## src/rtl/inst_encoder_loader.sv

```systemverilog
// rtl/inst_encoder_loader.sv - encodes symbolic commands into MIPS words and streams them into instruction memory
module inst_encoder_loader #(
    parameter int          ADDR_W   = 8,
    parameter int unsigned PAD_NOPS = 4
) (
    input  logic              clk,
    input  logic              rst,
    input  logic              start,
    input  logic              finish,
    input  logic              cmd_valid,
    output logic              cmd_ready,
    input  logic [3:0]        cmd_op,
    input  logic [4:0]        cmd_rs,
    input  logic [4:0]        cmd_rt,
    input  logic [4:0]        cmd_rd,
    input  logic [15:0]       cmd_imm,
    input  logic [25:0]       cmd_target,
    output logic              imem_we,
    output logic [ADDR_W-1:0] imem_addr,
    output logic [31:0]       imem_wdata,
    output logic              busy,
    output logic              done,
    output logic              err,
    output logic [ADDR_W:0]   word_count
);

    localparam logic [1:0] S_IDLE = 2'd0;
    localparam logic [1:0] S_LOAD = 2'd1;
    localparam logic [1:0] S_PAD  = 2'd2;
    localparam logic [1:0] S_DONE = 2'd3;

    logic [1:0]        state_q, state_d;
    logic [ADDR_W:0]   ptr_q, ptr_d;
    logic [31:0]       pad_cnt_q, pad_cnt_d;
    logic              err_q, err_d;
    logic              we_q, we_d;
    logic [ADDR_W-1:0] addr_q, addr_d;
    logic [31:0]       wdata_q, wdata_d;

    logic [31:0] enc_word;
    logic        enc_valid;
    logic        full;
    logic        accept;

    // Pointer never exceeds DEPTH, so its top bit alone marks a full memory.
    assign full   = ptr_q[ADDR_W];
    assign accept = cmd_valid & cmd_ready;

    always_comb begin
        enc_word  = 32'h0;
        enc_valid = 1'b1;
        case (cmd_op)
            4'd0:    enc_word = 32'h0;
            4'd1:    enc_word = {6'b000000, cmd_rs, cmd_rt, cmd_rd, 5'b0, 6'b100000};
            4'd2:    enc_word = {6'b000000, cmd_rs, cmd_rt, cmd_rd, 5'b0, 6'b100010};
            4'd3:    enc_word = {6'b000000, cmd_rs, cmd_rt, cmd_rd, 5'b0, 6'b100100};
            4'd4:    enc_word = {6'b000000, cmd_rs, cmd_rt, cmd_rd, 5'b0, 6'b100101};
            4'd5:    enc_word = {6'b000000, cmd_rs, cmd_rt, cmd_rd, 5'b0, 6'b101010};
            4'd6:    enc_word = {6'b100011, cmd_rs, cmd_rt, cmd_imm};
            4'd7:    enc_word = {6'b101011, cmd_rs, cmd_rt, cmd_imm};
            4'd8:    enc_word = {6'b000010, cmd_target};
            4'd9:    enc_word = {6'b000100, cmd_rs, cmd_rt, cmd_imm};
            4'd10:   enc_word = {6'b000101, cmd_rs, cmd_rt, cmd_imm};
            default: enc_valid = 1'b0;
        endcase
    end

    always_comb begin
        state_d   = state_q;
        ptr_d     = ptr_q;
        pad_cnt_d = pad_cnt_q;
        err_d     = err_q;
        we_d      = 1'b0;
        addr_d    = addr_q;
        wdata_d   = wdata_q;
        case (state_q)
            S_IDLE, S_DONE: begin
                if (start) begin
                    state_d   = S_LOAD;
                    ptr_d     = '0;
                    pad_cnt_d = '0;
                    err_d     = 1'b0;
                end
            end
            S_LOAD: begin
                if (accept) begin
                    if (enc_valid) begin
                        we_d    = 1'b1;
                        addr_d  = ptr_q[ADDR_W-1:0];
                        wdata_d = enc_word;
                        ptr_d   = ptr_q + 1'b1;
                    end else begin
                        err_d = 1'b1;
                    end
                end
                if (finish) begin
                    state_d = S_PAD;
                end
            end
            S_PAD: begin
                if (full) begin
                    state_d = S_DONE;
                    err_d   = 1'b1;
                end else if (pad_cnt_q >= PAD_NOPS) begin
                    state_d = S_DONE;
                end else begin
                    we_d      = 1'b1;
                    addr_d    = ptr_q[ADDR_W-1:0];
                    wdata_d   = 32'h0;
                    ptr_d     = ptr_q + 1'b1;
                    pad_cnt_d = pad_cnt_q + 32'd1;
                    // Leave on the last pad write so done rises without an idle cycle.
                    if (pad_cnt_q + 32'd1 >= PAD_NOPS) begin
                        state_d = S_DONE;
                    end
                end
            end
            default: state_d = S_IDLE;
        endcase
    end

    always_ff @(posedge clk) begin
        if (rst) begin
            state_q   <= S_IDLE;
            ptr_q     <= '0;
            pad_cnt_q <= '0;
            err_q     <= 1'b0;
            we_q      <= 1'b0;
            addr_q    <= '0;
            wdata_q   <= '0;
        end else begin
            state_q   <= state_d;
            ptr_q     <= ptr_d;
            pad_cnt_q <= pad_cnt_d;
            err_q     <= err_d;
            we_q      <= we_d;
            addr_q    <= addr_d;
            wdata_q   <= wdata_d;
        end
    end

    assign cmd_ready  = (state_q == S_LOAD) & ~full;
    assign busy       = (state_q == S_LOAD) | (state_q == S_PAD);
    assign done       = (state_q == S_DONE);
    assign err        = err_q;
    assign word_count = ptr_q;
    assign imem_we    = we_q;
    assign imem_addr  = addr_q;
    assign imem_wdata = wdata_q;

endmodule

```

## config.mk

```make
export PLATFORM = ihp-sg13g2
export DESIGN_NAME = inst_encoder_loader
export DESIGN_NICKNAME = d
export VERILOG_FILES = /design/src/rtl/inst_encoder_loader.sv
export SDC_FILE = /design/constraint.sdc
export NUM_CORES = 1
export LEC_CHECK = 0
export ABC_AREA = 1
export ABC_CLOCK_PERIOD_IN_PS = 2500
export CORE_ASPECT_RATIO = 1.1
export CORE_MARGIN = 20
export CORE_UTILIZATION = 45
export DETAILED_ROUTE_END_ITERATION = 12
export DONT_BUFFER_PORTS = 1
export SKIP_CTS_REPAIR_TIMING = 1
export SLEW_MARGIN = 20
export SYNTH_ARGS = -nofsm -noshare
export SYNTH_HDL_FRONTEND = slang
export SYNTH_SLANG_ARGS = --single-unit
```

## constraint.sdc

```tcl
create_clock -name clk -period 2.5 [get_ports clk]
set_input_delay 0.5 -clock clk [delete_from_list [all_inputs] [get_ports clk]]
set_output_delay 0.5 -clock clk [all_outputs]
set_load 0.01 [all_outputs]
```

## ihp-sg13g2_excerpts/config.mk

```make
# From ihp-sg13g2/config.mk (excerpt)
# A value set with ?= is a default, which the design's own settings replace.
export DONT_USE_CELLS += \
sg13g2_lgcp_1 \
sg13g2_sighold \
sg13g2_slgcp_1 \
sg13g2_dfrbp_2
export IO_PLACER_V ?= Metal2
export IO_PLACER_H ?= Metal3
export CORE_MARGIN ?= 17.5
export PLACE_DENSITY ?= 0.65
export MIN_ROUTING_LAYER    ?= Metal2
export MAX_ROUTING_LAYER    ?= Metal5
```

## ihp-sg13g2_excerpts/tech.lef

```lef
# From ihp-sg13g2/lef/sg13g2_tech.lef (excerpt)
LAYER Metal1
  TYPE ROUTING ;
  DIRECTION HORIZONTAL ;
  PITCH 0.42 ;
  WIDTH 0.16 ;
END Metal1
LAYER Metal2
  TYPE ROUTING ;
  DIRECTION VERTICAL ;
  PITCH 0.48 ;
  WIDTH 0.20 ;
END Metal2
LAYER Metal3
  TYPE ROUTING ;
  DIRECTION HORIZONTAL ;
  PITCH 0.42 ;
  WIDTH 0.20 ;
END Metal3
LAYER Metal4
  TYPE ROUTING ;
  DIRECTION VERTICAL ;
  PITCH 0.48 ;
  WIDTH 0.20 ;
END Metal4
LAYER Metal5
  TYPE ROUTING ;
  DIRECTION HORIZONTAL ;
  PITCH 0.42 ;
  WIDTH 0.20 ;
END Metal5
# From ihp-sg13g2/lef/sg13g2_stdcell.lef (excerpt)
SITE CoreSite
  CLASS CORE ;
  SIZE 0.48 BY 3.78 ;
END CoreSite
```

## ihp-sg13g2_excerpts/setRC.tcl

```tcl
# From ihp-sg13g2/setRC.tcl (excerpt)
# kohm/um and pF/um, for estimates until the routed wires are extracted.
set_layer_rc -layer Metal2 -resistance 2.53519E-03 -capacitance 1.69121E-04
set_layer_rc -layer Metal3 -resistance 1.54329E-03 -capacitance 1.82832E-04
set_layer_rc -layer Metal4 -resistance 6.31424E-04 -capacitance 1.66454E-04
set_layer_rc -layer Metal5 -resistance 6.84051E-04 -capacitance 8.57431E-05
set_wire_rc -signal -resistance 2.07259E-03 -capacitance 1.73072E-04
set_wire_rc -clock -resistance 2.48603E-03 -capacitance 1.44812E-04
```

## ihp-sg13g2_excerpts/cells.lib

```liberty
/* Parts of the Liberty data used for synthesis and timing (excerpt, values as in the source). It
   holds, for a selection of cell families, the type with the most total area after synthesis of run
   1. It also covers part of the worst setup path after layout of run 1. Some of that path's arcs
   have their delay table, with only the index points near the path's slews and loads. Everything
   else is left out. */
/* ihp-sg13g2/lib/sg13g2_stdcell_typ_1p20V_25C.lib */
library (sg13g2_stdcell_typ_1p20V_25C) {
  delay_model : table_lookup;
  capacitive_load_unit (1,pf);
  leakage_power_unit : "1pW";
  time_unit : "1ns";
  voltage_unit : "1V";
  input_threshold_pct_fall : 50;
  input_threshold_pct_rise : 50;
  nom_temperature : 25;
  nom_voltage : 1.2;
  output_threshold_pct_fall : 50;
  output_threshold_pct_rise : 50;
  slew_lower_threshold_pct_fall : 20;
  slew_lower_threshold_pct_rise : 20;
  slew_upper_threshold_pct_fall : 80;
  slew_upper_threshold_pct_rise : 80;
  operating_conditions (sg13g2_stdcell_typ_1p20V_25C) {
    process : 1;
    temperature : 25;
    voltage : 1.2;
  }
  lu_table_template (TIMING_DELAY_7x7ds1) {
    variable_1 : input_net_transition;
    variable_2 : total_output_net_capacitance;
  }
  cell (sg13g2_buf_1) {
    area : 7.2576;
    pin (X) {
      direction : "output";
      function : "A";
      timing () {
        related_pin : "A";
        timing_sense : positive_unate;
        timing_type : combinational;
        cell_rise (TIMING_DELAY_7x7ds1) {
          index_1 ("0.0966, 0.174, 0.3294");
          index_2 ("0.001, 0.0234, 0.039");
          values ( \
            "0.0829743, 0.149228, 0.192875", \
            "0.103788, 0.170779, 0.214343", \
            "0.132908, 0.202704, 0.246186" \
          );
        }
      }
    }
    pin (A) {
      direction : "input";
      capacitance : 0.00226339;
      rise_capacitance : 0.00229273;
      fall_capacitance : 0.00223405;
    }
  }
  cell (sg13g2_dfrbpq_1) {
    area : 48.9888;
    cell_leakage_power : 510.516;
    pin (Q) {
      direction : "output";
      function : "IQ";
      timing () {
        related_pin : "CLK";
        timing_sense : non_unate;
        timing_type : rising_edge;
        cell_rise (TIMING_DELAY_7x7ds1) {
          index_1 ("0.0186, 0.0966");
          index_2 ("0.001, 0.0234");
          values ( \
            "0.156312, 0.221556", \
            "0.193883, 0.259702" \
          );
        }
      }
    }
    pin (CLK) {
      direction : "input";
      capacitance : 0.00276968;
      rise_capacitance : 0.00296935;
      fall_capacitance : 0.00253673;
    }
    pin (D) {
      direction : "input";
      capacitance : 0.00141962;
      rise_capacitance : 0.00140953;
      fall_capacitance : 0.00142972;
    }
    pin (RESET_B) {
      direction : "input";
      capacitance : 0.00508666;
      rise_capacitance : 0.00509659;
      fall_capacitance : 0.00507838;
    }
    ff (IQ,IQN) {
      clear : "RESET_B'";
      clocked_on : "CLK";
      next_state : "D";
    }
  }
  cell (sg13g2_inv_1) {
    area : 5.4432;
    pin (Y) {
      direction : "output";
      function : "!(A)";
      timing () {
        related_pin : "A";
        timing_sense : negative_unate;
        timing_type : combinational;
        cell_fall (TIMING_DELAY_7x7ds1) {
          index_1 ("0.0186, 0.0966");
          index_2 ("0.001, 0.0234");
          values ( \
            "0.0198838, 0.0721482", \
            "0.0396842, 0.11785" \
          );
        }
      }
    }
    pin (A) {
      direction : "input";
      capacitance : 0.00286745;
      rise_capacitance : 0.0029192;
      fall_capacitance : 0.00281571;
    }
  }
  cell (sg13g2_nand2_1) {
    area : 7.2576;
    cell_leakage_power : 81.2456;
    pin (Y) {
      direction : "output";
      function : "!(A*B)";
    }
    pin (A) {
      direction : "input";
      capacitance : 0.00288593;
      rise_capacitance : 0.00292764;
      fall_capacitance : 0.00284422;
    }
    pin (B) {
      direction : "input";
      capacitance : 0.00297812;
      rise_capacitance : 0.00309603;
      fall_capacitance : 0.0028602;
    }
  }
  cell (sg13g2_nand2_2) {
    area : 10.8864;
    pin (Y) {
      direction : "output";
      function : "!(A*B)";
      timing () {
        related_pin : "A";
        timing_sense : negative_unate;
        timing_type : combinational;
        cell_rise (TIMING_DELAY_7x7ds1) {
          index_1 ("0.0186, 0.0966, 0.174");
          index_2 ("0.001, 0.0468");
          values ( \
            "0.0204448, 0.0866931", \
            "0.0389719, 0.129352", \
            "0.0479238, 0.162963" \
          );
        }
      }
    }
    pin (A) {
      direction : "input";
      capacitance : 0.00559162;
      rise_capacitance : 0.00568422;
      fall_capacitance : 0.00549903;
    }
    pin (B) {
      direction : "input";
      capacitance : 0.00571313;
      rise_capacitance : 0.00595231;
      fall_capacitance : 0.00547395;
    }
  }
  cell (sg13g2_nor2_1) {
    area : 7.2576;
    cell_leakage_power : 82.9235;
    pin (Y) {
      direction : "output";
      function : "!(A+B)";
    }
    pin (A) {
      direction : "input";
      capacitance : 0.00304068;
      rise_capacitance : 0.00301218;
      fall_capacitance : 0.00306918;
    }
    pin (B) {
      direction : "input";
      capacitance : 0.00291906;
      rise_capacitance : 0.00299277;
      fall_capacitance : 0.00284534;
    }
  }
  cell (sg13g2_nor3_1) {
    area : 9.072;
    pin (Y) {
      direction : "output";
      function : "!(A+B+C)";
      timing () {
        related_pin : "C";
        timing_sense : negative_unate;
        timing_type : combinational;
        cell_fall (TIMING_DELAY_7x7ds1) {
          index_1 ("0.0966, 0.174");
          index_2 ("0.001, 0.0234");
          values ( \
            "0.0474234, 0.119443", \
            "0.0598103, 0.153787" \
          );
        }
      }
    }
    pin (A) {
      direction : "input";
      capacitance : 0.00301098;
      rise_capacitance : 0.00297013;
      fall_capacitance : 0.00305182;
    }
    pin (B) {
      direction : "input";
      capacitance : 0.00302226;
      rise_capacitance : 0.00301265;
      fall_capacitance : 0.00303188;
    }
    pin (C) {
      direction : "input";
      capacitance : 0.00289876;
      rise_capacitance : 0.00297618;
      fall_capacitance : 0.00282134;
    }
  }
  cell (sg13g2_o21ai_1) {
    area : 9.072;
    cell_leakage_power : 126.64;
    pin (Y) {
      direction : "output";
      function : "!((A1+A2)*B1)";
    }
    pin (A1) {
      direction : "input";
      capacitance : 0.00337155;
      rise_capacitance : 0.00346418;
      fall_capacitance : 0.00327892;
    }
    pin (A2) {
      direction : "input";
      capacitance : 0.0033406;
      rise_capacitance : 0.00352754;
      fall_capacitance : 0.00315366;
    }
    pin (B1) {
      direction : "input";
      capacitance : 0.00320963;
      rise_capacitance : 0.00329962;
      fall_capacitance : 0.00311964;
    }
  }
}
```

# Yosys cells after proc, flatten, opt, wreduce, memory -nomap -nowiden
# Index checks and enable logic that the tools add are counted.
dict set report totals {
  regBits 85
  input_bits 66
  out_inout_bits 54
  elab_cells 88
}
dict set report op_classes {
  add_sub_neg 2
  magnitude_cmp 2
  n_eq_ne 22
  mux 38
  bitwise 4
  n_reduce_logical 12
}
# cell count
set ops {}
lappend ops {{$pmux 32 s10} 1}
lappend ops {{$mux 32} 7}
lappend ops {{$pmux 32 s2} 2}
lappend ops {{$ge 32x3->1 const B} 2}
lappend ops {{$mux 9} 5}
lappend ops {{$add 32x1->32 const B} 1}
lappend ops {{$mux 8} 4}
lappend ops {{$pmux 9 s3} 1}
lappend ops {{$eq 4x3->1 const B} 4}
lappend ops {{$ne 2x2->1 const B} 8}
lappend ops {{$pmux 8 s2} 1}
lappend ops {{$eq 4x4->1 const B} 3}
lappend ops {{$reduce_or 11->1} 1}
lappend ops {{$mux 2} 5}
lappend ops {{$reduce_and 5->1} 2}
lappend ops {{$add 9x1->9 const B} 1}
lappend ops {{$mux 1} 9}
lappend ops {{$eq 4x2->1 const B} 2}
lappend ops {{$reduce_and 4->1} 2}
lappend ops {{$pmux 2 s3} 1}
lappend ops {{$reduce_and 3->1} 2}
lappend ops {{$eq 2x2->1 const B} 2}
lappend ops {{$eq 4x1->1 const B} 1}
lappend ops {{$logic_not 4->1} 1}
lappend ops {{other kinds (10)} 12}

# Depth between registers and ports, before layout
# Gate-level depths: netlist of run 1.
dict set report logic_depth {
  depth_word 6
  ltp_mapped 12
  depth_no_buf 11
}

# Least setup slack after synthesis of run 1
# Ideal clock, no wire load.
dict set report synth_path {
  path_kind {input-to-reg}
  start {in cmd_op[0]}
  end {reg wdata_q[1], in the netlist imem_wdata[1]}
  setup_ns 0.129
  arrival_ns 1.222
  required_ns 2.371
  path_slack_ns 1.149
  cell_stages 10
  n_path_buf 2
  cell_sequence {nand2_1 -> nand2_1 -> nand2_1 -> nand2_2 -> nand2_2 -> nor2_2 -> buf_4 -> buf_4 -> nand2_1 -> o21ai_1}
}
dict set report synth_between {
  elab_chain_len 5
  elab_cells_between_ends 19
  classes_between {eq/ne: 11; mux: 5; reduce/logical: 3}
}
# item line
set synth_lines {}
lappend synth_lines {{start, declared} 12} ;# input logic [3:0] cmd_op,
lappend synth_lines {{$eq 4x4->1, or another cell as far along} 52} ;# case (cmd_op)
lappend synth_lines {{$pmux 32 s10 / $reduce_or 11->1 (equally long branches)} --}
lappend synth_lines {{$mux 32 / $mux 1 (equally long branches)} {87, 52}}
lappend synth_lines {{$mux 32 / $ne 2x2->1 (equally long branches)} --}
lappend synth_lines {{$pmux 32 s2 / $reduce_and 5->1 (equally long branches)} --}
lappend synth_lines {{end signal, assigned} 138} ;# wdata_q <= wdata_d;
lappend synth_lines {{end, declared} 38} ;# logic [31:0] wdata_q, wdata_d;
# Several ways; a longest one is shown, not always the timed one. The select of a mux whose other input is x is not followed.
# A chain may end at the register's enable or synchronous reset.

# Worst setup path after layout of run 1
dict set report layout_path {
  start {reg state_q[0]}
  end {reg pad_cnt_q[4]}
}
dict set report layout_between {
  elab_chain_len 4
  elab_cells_between_ends 10
  classes_between {eq/ne: 5; mux: 1; reduce/logical: 4}
}
# item line
set layout_lines {}
lappend layout_lines {{start, declared} 32} ;# logic [1:0] state_q, state_d;
lappend layout_lines {{start signal, assigned} 132} ;# state_q <= state_d;
lappend layout_lines {{$eq 2x2->1 / $logic_not 2->1 (equally long branches)} 76} ;# case (state_q)
lappend layout_lines {{$reduce_or 2->1} 76}
lappend layout_lines {{$ne 2x2->1 (no source line) / $reduce_bool 2->1 (equally long branches)} --}
lappend layout_lines {{$reduce_and 4->1 (no source line)} --}
lappend layout_lines {{end signal, assigned} 134} ;# pad_cnt_q <= pad_cnt_d;
lappend layout_lines {{end, declared} 34} ;# logic [31:0] pad_cnt_q, pad_cnt_d;
# Several ways; a longest one is shown, not always the timed one.

# Use of the excerpt's cells after synthesis of run 1
# cell_type count area_um2
set synth_cell_usage {}
lappend synth_cell_usage {dfrbpq_1 84 4115.1}
lappend synth_cell_usage {nand2_1 100 725.8}
lappend synth_cell_usage {o21ai_1 44 399.2}
lappend synth_cell_usage {nor2_1 42 304.8}
lappend synth_cell_usage {nor3_1 32 290.3}
lappend synth_cell_usage {inv_1 53 288.5}
lappend synth_cell_usage {nand2_2 10 108.9}
lappend synth_cell_usage {buf_1 12 87.1}
lappend synth_cell_usage {{other types (19)} 114 1171.3}
lappend synth_cell_usage {total 491 7490.8}

# Slew, load and delay along the final worst setup path of run 1
# Extracted parasitics: loads include the wires, and delays are computed at the effective capacitance, not at the whole load.
dict set report layout_launch {
  path_kind {reg-to-reg}
  launch_clk_at_ns 0.3294
}
# cell_type pins edge_in_out wire_delay_in_ns input_transition_ns fanout output_load_pF arc_delay_ns t_out_ns
set layout_path_arcs {}
lappend layout_path_arcs {dfrbpq_1 {CLK to Q} {rise to rise} 0.0000 0.0340 4 0.0184 0.2145 0.5438}
lappend layout_path_arcs {inv_1 {A to Y} {rise to fall} 0.0001 0.0824 1 0.0066 0.0545 0.5985}
lappend layout_path_arcs {nand2_2 {A to Y} {fall to rise} 0.0000 0.0372 7 0.0445 0.0930 0.6914}
lappend layout_path_arcs {nand2_2 {A to Y} {rise to fall} 0.0003 0.1067 4 0.0282 0.1238 0.8155}
lappend layout_path_arcs {nor2b_1 {A to Y} {fall to rise} 0.0002 0.1056 3 0.0145 0.1486 0.9643}
lappend layout_path_arcs {nor2_1 {B to Y} {rise to fall} 0.0001 0.1434 2 0.0102 0.0873 1.0518}
lappend layout_path_arcs {nor2_2 {A to Y} {fall to rise} 0.0001 0.0626 4 0.0197 0.1118 1.1636}
lappend layout_path_arcs {buf_1 {A to X} {rise to rise} 0.0001 0.1046 6 0.0328 0.1772 1.3410}
lappend layout_path_arcs {buf_1 {A to X} {rise to rise} 0.0003 0.1394 8 0.0333 0.1884 1.5297}
lappend layout_path_arcs {buf_1 {A to X} {rise to rise} 0.0003 0.1415 7 0.0297 0.1792 1.7092}
lappend layout_path_arcs {nor3_1 {C to Y} {rise to fall} 0.0004 0.1274 1 0.0031 0.0599 1.7696}
dict set report layout_path_end {
  arrival_ns 1.7696
  required_ns 2.7136
  path_slack_ns 0.9440
}

==> results.txt, run 1 <==
status = finished, violations left
failing checks = fanout limit
Worst path max stage delay = 0.21 ns
largest net degree at the start of global routing = 39
routed wire length = 14750 um
GR Util All Layers = 7.065%
Core Box Area = 0.01619 mm2
TritonCTS Buffers = 17
clock-pin slew on the worst setup and hold paths = 0.04 ns
# rows = 35
pins over their slew limit = 0
final hold slack = 0.2288 ns
Max Clk Rate = 0.6427 GHz
critical path startpoint category = register
Final setup viols = 0
pre-CTS setup slack = 0.7572 ns
PwrDens = 406.0 mW/mm2
Die Footprint = 0.02858 mm2
max layer used = Metal5
most frequent CP cell = buf_1
max-fanout violation count = 1
RSZ-0062 raised after global routing = false
reg2reg setup slack = 0.94 ns
Fin. Hold Viols = 0
worst-path cell chain = inv_1 -> nand2_2 -> nand2_2 -> nor2b_1 -> nor2_1 -> nor2_2 -> buf_1 -> buf_1 -> buf_1 -> nor3_1
CTS tree = built
Vias/cell = 5.404
I/O pin cnt = 120
setup_tns = 0 ns
Well Taps = 0
Pre-antenna DRT Iters = 4
DR DRC count = 0
Post-DRT Antenna Nets = 0
die width = 163.0 um
YS warnings = 1
# diodes = 0
Distinct cells, synth = 27
Root Buffer = buf_4
Final period util = 62.24%
die extent in y = 175.3 um
Max VDD drop = 5.077 mV
register area share after synthesis = 54.93%
DR iter-0 viols = 143
fill cell count = 944
critical path's slowest cell = dfrbpq_1
drt wl/cell = 24.42 um
Nets = 660
CTS max path bufs = 2
initial core utilization = 46.26%
fraction of layout cells with a size suffix above 1 = 6.291%
WL Metal4 = 224 um
synthesis-stage register bit count = 84
Max Cap Viol = 0
DPL Wire Length = 11980 um
gpl congestion = 0.5562
antenna violations before repair = 0
post-route setup slack = 0.9440 ns
first-pass GRT wire length = 22680 um
Worst setup EP type = register
slew margin rel. = 83.61%
clock latency on the worst-skew pair = 0.33 ns
WP data required = 2.71 ns
Metal3 wire len = 6889 um
Mean Syn Cell Area = 15.26 um2
cell count after synthesis = 491
Worst-Margin Slew = 0.4109 ns
Post-Syn Area = 0.007492 mm2
H-tree level count = 4
Area growth, synth to finish = 13.56%
grt ovf = 0
vias in the first global route = 3400
Leak = 507.3 nW
minimum clock period = 1.556 ns
class of the worst hold path = primary input to register
WP data arrival = 1.77 ns
WS Path Type = register to register
skew final = 0.004069 ns
PortBufs = 0
via count = 3264
Tot Pwr = 0.003454 W
Metal2 wire length = 7605 um
CTS sink count = 84
crit path max fanout = 8
-- critical path, delay by kind of cell, from the launching register on --
kind | cells | cell delay, ns
simple gates | 6 | 0.62
buf+inv | 4 | 0.60
flops | 1 | 0.21
-- cells in the mapped netlist --
cell	number	area, um2
nand2_2	10	108.9
nand2b_1	6	54.43
xnor2_1	3	43.55
nor2_2	5	54.43
nor2b_1	20	181.4
o21ai_1	44	399.2
a22oi_1	22	238.7
nand4_1	2	21.77
tielo	1	7.258
nor3_2	2	32.66
a21o_1	4	50.80
buf_4	6	87.09
a21oi_1	23	208.7
nand2_1	100	725.8
or2_1	1	9.072
inv_2	3	21.77
buf_1	12	87.09
nand2b_2	1	14.52
nor3_1	32	290.3
nor2_1	42	304.8
inv_1	53	288.5
dfrbpq_1	84	4115
buf_2	4	36.29
and2_1	1	9.072
a221oi_1	2	29.03
nand3_1	7	63.50
tiehi	1	7.258
-- through the flow --
| stage | area [um2] | instances | util (%) |
|---|---|---|---|
| floorplan | 8094 | 574 | - |
| global placement | 8050 | 575 | 49.71 |
| detailed placement | 8050 | 575 | 49.71 |
| CTS | 8508 | 604 | 52.54 |
| global route | 8508 | 604 | 52.54 |
| finish | 8508 | 604 | 52.54 |
-- flip-flops by register name, summed over array words and instances (netlist names) --
signal      flops
word_count      9
imem_we         1
imem_addr       8
imem_wdata     31
state_q         2
err             1
pad_cnt_q      32
-- cell type report --
cell class	instances	area, um2	share of cell area, %
sequential	84	4115	48.37
clock inverter	12	65.32	0.7678
timing repair buffer	23	166.9	1.962
multi-input combinational	327	2841	33.40
inverter	56	310.3	3.647
tie	85	616.9	7.251
clock buffer	17	391.9	4.607
-- power by group --
part / switching, W / internal (W)
logic: 0.000398 / 0.000153
registers: 0.0000876 / 0.00197
clock network: 0.000347 / 0.000496
total: 0.000833 / 0.00262
-- per-layer routing --
layer | vias to the layer above | track usage (%)
Metal5 | - | 0
Metal4 | 2 | 0
Metal3 | 45 | 11.74
Metal2 | 1428 | 17.09
Metal1 | 1789 | -
-- logic make-up (layout without fill, tap and decap cells) --
| kind of cell | Yosys count | after routing | synth area share, % |
|---|---|---|---|
| simple gates | 229 | 229 | 24.97 |
| other cells | 2 | 85 | 0.1938 |
| xor+xnor | 3 | 3 | 0.5813 |
| flops | 84 | 84 | 54.93 |
| buf+inv | 78 | 108 | 6.952 |
| compound gates | 95 | 95 | 12.37 |
-- cell usage in the layout, fill, tap and decap left out --
| master | instances |
|---|---|
| inv_2 | 3 |
| buf_8 | 16 |
| nor3_1 | 32 |
| buf_4 | 1 |
| inv_1 | 65 |
| or2_1 | 1 |
| nand2b_1 | 6 |
| nand2_1 | 100 |
| nand3_1 | 7 |
| buf_1 | 23 |
| tiehi | 84 |
| xnor2_1 | 3 |
| nor3_2 | 2 |
| and2_1 | 1 |
| nor2_2 | 5 |
| nor2_1 | 42 |
| a22oi_1 | 22 |
| tielo | 1 |
| o21ai_1 | 44 |
| nand4_1 | 2 |
| nand2b_2 | 1 |
| nand2_2 | 10 |
| a21o_1 | 4 |
| nor2b_1 | 20 |
| a21oi_1 | 23 |
| dfrbpq_1 | 84 |
| a221oi_1 | 2 |
-- worst paths after layout --
path / depth (start not counted) / to / start
setup / recovery: 10 / pad_cnt_q[4] / state_q[0]
hold / removal: 1 / word_count[7] / rst
setup reg to reg: 10 / pad_cnt_q[4] / state_q[0]
hold reg to reg: 2 / pad_cnt_q[17] / pad_cnt_q[17]
No activity file was read; power rests on OpenSTA's default activity.
==> inputs of run 2 (changes only) <==
ABC_CLOCK_PERIOD_IN_PS = 1500   (was 2500)
clock period = 1.5 ns   (was 2.5 ns; I/O delays follow)
==> run 2 against run 1 <==
The run still ends with fanout limit unresolved. Non-clock buffer count grew 10. Sequential share of layout area shrank 0.49 points. Worst setup slack lost 0.78 ns. Sequential power grew 66%. Via count grew 1.8%. Critical path depth grew 2. Routed wire length grew 3.1%. Clock power grew 68%. Global-route usage grew 0.12 points. Highest routed layer is now Metal4.
==> results.txt, run 2 (same netlist as run 1, synthesis figures left out) <==
status = finished, violations left
failing checks = fanout limit
most frequent CP cell = nand2_1
placed instance area = 0.008109 mm2
Die Footprint = 0.02858 mm2
top register by number of flip-flops = pad_cnt_q
drt wl/cell = 24.76 um
slew margin rel. = 90.30%
pins over their slew limit = 0
fill cell count = 954
Max Cap Viol = 0
Core Box Area = 0.01619 mm2
Largest register FFs = 32
Post-DRT Antenna Nets = 0
Multi-input gate area = 0.002841 mm2
most common cell after layout, fill and taps aside = nand2_1
GR Util All Layers = 7.187%
vias in the first global route = 3379
critical path startpoint category = register
register area = 0.004115 mm2
H-tree level count = 4
sequential share of power = 58.6%
switching pwr = 0.001421 W
Root Buffer = buf_4
class of the worst hold path = primary input to register
setup_tns = 0 ns
Fin. Hold Viols = 0
most frequent cells in the layout = nand2_1, dfrbpq_1, tiehi
pre-CTS setup slack = 0.07640 ns
# rows = 35
DPL Wire Length = 12320 um
initial core utilization = 46.26%
clock latency on the worst-skew pair = 0.34 ns
critical path's slowest cell = dfrbpq_1
grt ovf = 0
switching share of power = 24.36%
gpl congestion = 0.5578
Final period util = 88.86%
minimum clock period = 1.333 ns
Reg2Reg Launch Point = pad_cnt_q[12]
Final setup viols = 0
Nets = 670
post-route setup slack = 0.1670 ns
Pint = 0.004412 W
combinational share of power = 16.9%
crit path max fanout = 8
Pre-antenna DRT Iters = 4
clock-pin slew on the worst setup and hold paths = 0.03 ns
CTS tree = built
fin area = 0.008595 mm2
first-pass GRT wire length = 22920 um
Well Taps = 0
final hold slack = 0.02903 ns
CTS sink count = 84
fraction of layout cells with a size suffix above 1 = 7.003%
PortBufs = 0
Leak = 500.2 nW
Worst-Margin Slew = 0.2433 ns
# diodes = 0
Worst path max stage delay = 0.18 ns
skew final = 0.007286 ns
Clk pwr share = 24.4%
CP Capture Point = imem_wdata[15]
Area growth, synth to finish = 14.73%
WP data arrival = 1.55 ns
CTS max path bufs = 2
die width = 163.0 um
I/O pin cnt = 120
PwrDens = 678.7 mW/mm2
DR iter-0 viols = 169
FF-to-FF End = imem_wdata[15]
antenna violations before repair = 0
Worst setup EP type = register
Reg2Reg Depth = 12
DR DRC count = 0
RSZ-0062 raised after global routing = false
die extent in y = 175.3 um
Max VDD drop = 31.06 mV
max-fanout violation count = 1
TritonCTS Buffers = 17
Vias/cell = 5.410
Worst Setup SP = pad_cnt_q[12]
Max Clk Rate = 0.7502 GHz
worst-path cell chain = nor2_1 -> nand2_1 -> nor2_1 -> nand2_1 -> nor2_2 -> nand2_2 -> nand2_2 -> nand2_2 -> buf_2 -> inv_2 -> nand2_1 -> nand2_1
via count = 3322
reg2reg setup slack = 0.17 ns
routed wire length = 15200 um
WS Path Type = register to register
WP data required = 1.72 ns
largest net degree at the start of global routing = 39
## run 2: changes by cell type in the layout (fill, tap and decap cells not counted)
| cell | delta |
|---|---|
| buf_1 | +5 |
| buf_4 | +1 |
| buf_2 | +4 |
## run 2: power by group through the flow
stage          logic [W]  registers (W)  clock network (W)
2_1_floorplan   0.000715        0.00341                  0
3_3_place_gp    0.000959        0.00346                  0
3_5_place_dp    0.000971        0.00346                  0
4_1_cts         0.000976        0.00342            0.00146
5_1_grt          0.00112        0.00344            0.00154
6_report        0.000988        0.00342            0.00142
## run 2: worst min path at each step
stage,slack [ns],cells past startpoint,endpoint,from
after floorplan,0.25,2,pad_cnt_q[11],pad_cnt_q[11]
after global placement,0.26,2,pad_cnt_q[21],pad_cnt_q[21]
after detailed placement,0.27,2,pad_cnt_q[5],pad_cnt_q[5]
after CTS,0.05,1,pad_cnt_q[2],rst
after global routing,0.009,1,pad_cnt_q[13],rst
final,0.03,1,pad_cnt_q[13],rst
## run 2: final cells by class
type	instances	share of cell area (%)
flip-flops and latches	84	47.88
multi-input cells	327	33.06
tie cells	85	7.178
clock buffers	17	4.560
inverters	56	3.610
repair buffers	33	2.955
clock inverters	12	0.7600
## run 2: critical path, delay by kind of cell, from the launching register on
| family | cells | cell delay [ns] |
|---|---|---|
| buffers and inverters | 2 | 0.22 |
| flip-flops | 1 | 0.18 |
| AND/OR/NAND/NOR | 10 | 0.83 |
## run 2: per-layer routing
metal   vias to the layer above  GRT usage [%]  part of all wire, %  wire length [um]
Metal2                     1478          18.25                   53              8048
Metal4                        0              0                  1.7               266
Metal3                       37          11.27                   45              6889
Metal5                        -              0                    0                 0
Metal1                     1807              -                    -                 -
## run 2: through the flow
stage / cells / total power (W) / util, %
3_5_place_dp: 581 / 0.004428 / 50.07
4_1_cts: 610 / 0.005858 / 52.90
3_3_place_gp: 581 / 0.004415 / 50.07
6_report: 614 / 0.005833 / 53.08
2_1_floorplan: 574 / 0.004130 / -
5_1_grt: 614 / 0.006101 / 53.08
==> inputs of run 3 (changes only) <==
CELL_PAD_IN_SITES_DETAIL_PLACEMENT = 0   (was default)
CELL_PAD_IN_SITES_GLOBAL_PLACEMENT = 1   (was default)
PLACE_DENSITY_LB_ADDON = 0.1   (was default)
==> run 3 against run 2 <==
The run still ends with fanout limit unresolved. First-iteration DRC count fell by 13%. Sequential power barely moved. Flip-flop and latch count did not move. Non-clock buffer count rose by 4. Global-route usage rose by 0.18 points. Clock skew fell by 0.0044 ns. Critical path type unchanged. Largest cell class unchanged.
==> results.txt, run 3 (same netlist as run 1, synthesis figures left out) <==
status = finished, violations left
failing checks = fanout limit
Post-DRT Antenna Nets = 0
skew final = 0.002896 ns
switching pwr = 0.001435 W
Reg2Reg Depth = 9
fraction of layout cells with a size suffix above 1 = 7.120%
most common cell after layout, fill and taps aside = nand2_1
Core Box Area = 0.01619 mm2
Max Cap Viol = 0
FF-to-FF End = imem_wdata[21]
initial core utilization = 46.26%
Max VDD drop = 13.02 mV
reg2reg setup slack = 0.16 ns
# placed instances = 589
drt wl/cell = 24.88 um
clock latency on the worst-skew pair = 0.33 ns
clock-pin slew on the worst setup and hold paths = 0.04 ns
Area growth, synth to finish = 15.16%
Hold Path Cell Cnt = 1
most frequent cells in the layout = nand2_1, dfrbpq_1, tiehi
class of the worst hold path = primary input to register
Reg2Reg Launch Point = state_q[0]
Nets = 674
crit path max fanout = 8
critical path startpoint category = register
max-fanout violation count = 1
DPL Wire Length = 12340 um
Max Clk Rate = 0.7466 GHz
routed wire length = 15380 um
Worst-Margin Slew = 0.2850 ns
die extent in y = 175.3 um
DR DRC count = 0
slew margin rel. = 88.63%
GR Util All Layers = 7.371%
Fin. Hold Viols = 0
top register by number of flip-flops = pad_cnt_q
Pint = 0.004404 W
largest net degree at the start of global routing = 39
WS Path Type = register to register
PwrDens = 676.8 mW/mm2
WP data arrival = 1.54 ns
setup_tns = 0 ns
Hold Crit Start = rst
Pre-antenna DRT Iters = 6
combinational share of power = 16.9%
H-tree level count = 4
CTS tree = built
post-route setup slack = 0.1606 ns
vias in the first global route = 3496
RSZ-0062 raised after global routing = false
final hold slack = 0.02542 ns
PortBufs = 0
Final setup viols = 0
final core utilization = 53.28%
Final period util = 89.29%
Well Taps = 0
CTS sink count = 84
CTS max path bufs = 2
final non-filler cell total = 618
Leak = 502.8 nW
switching share of power = 24.57%
# rows = 35
antenna violations before repair = 0
sequential share of power = 58.7%
Root Buffer = buf_4
TritonCTS Buffers = 17
grt ovf = 0
via count = 3391
minimum clock period = 1.339 ns
I/O pin cnt = 120
die width = 163.0 um
end of the worst hold path = word_count[4]
gpl congestion = 0.5195
DR iter-0 viols = 147
Clk pwr share = 24.4%
WP data required = 1.70 ns
pins over their slew limit = 0
# diodes = 0
Worst setup EP type = register
Largest register FFs = 32
first-pass GRT wire length = 23670 um
Vias/cell = 5.487
pre-CTS setup slack = 0.06894 ns
Die Footprint = 0.02858 mm2
==> run 3: cell count changes in the layout (fill, tap and decap cells not counted) <==
cell     previous run  this run
buf_1              28        32
nand2_1           100        99
nand2_2            10        11
==> run 3: routing by layer <==
metal	routed length, um	track usage (%)	up-vias
Metal1	-	-	1816
Metal5	0	0	-
Metal4	245	0	0
Metal2	8084	18.45	1529
Metal3	7046	11.76	46
==> run 3: power by group through the flow <==
stage               Combinational (W)  Clock [W]  Sequential, W
floorplan                    0.000715          0        0.00341
global placement             0.000966          0        0.00347
detailed placement           0.000984          0        0.00347
CTS                          0.000988    0.00147        0.00343
global route                  0.00114    0.00156        0.00344
finish                       0.000985    0.00143        0.00343
==> run 3: how the worst max path moves through the flow <==
stage / start / end / slack (ns) / cells past startpoint
final: state_q[0] / imem_wdata[21] / 0.16 / 9
after global routing: state_q[0] / pad_cnt_q[24] / 0.007 / 9
after CTS: state_q[0] / pad_cnt_q[24] / 0.07 / 9
after detailed placement: cmd_op[3] / imem_wdata[20] / 0.07 / 7
after global placement: cmd_op[3] / imem_wdata[17] / 0.09 / 7
after floorplan: cmd_op[0] / imem_wdata[1] / 0.35 / 10
==> run 3: cell type report <==
class,instances,area (um2)
clock inverters,12,65.32
inverters,56,310.3
fillers,937,7566
multi-input cells,327,2845
tie cells,85,616.9
clock buffers,17,391.9
flip-flops and latches,84,4115
repair buffers,37,283.0
==> run 3: critical path, stage by stage, from the launching register on <==
cell and delay (ns):
dfrbpq_1 0.21, inv_1 0.05, nand2_2 0.10, nor2_1 0.10, nand2_2 0.07, nand2_2 0.11, nor2_2 0.18, buf_1 0.21
nand2_1 0.11, o21ai_1 0.06
==> run 3: stage by stage <==
step	area [um2]	power, W
after floorplan	8094	0.004130
after global placement	8156	0.004432
after detailed placement	8163	0.004451
after CTS	8620	0.005893
after global routing	8627	0.006146
final	8627	0.005839
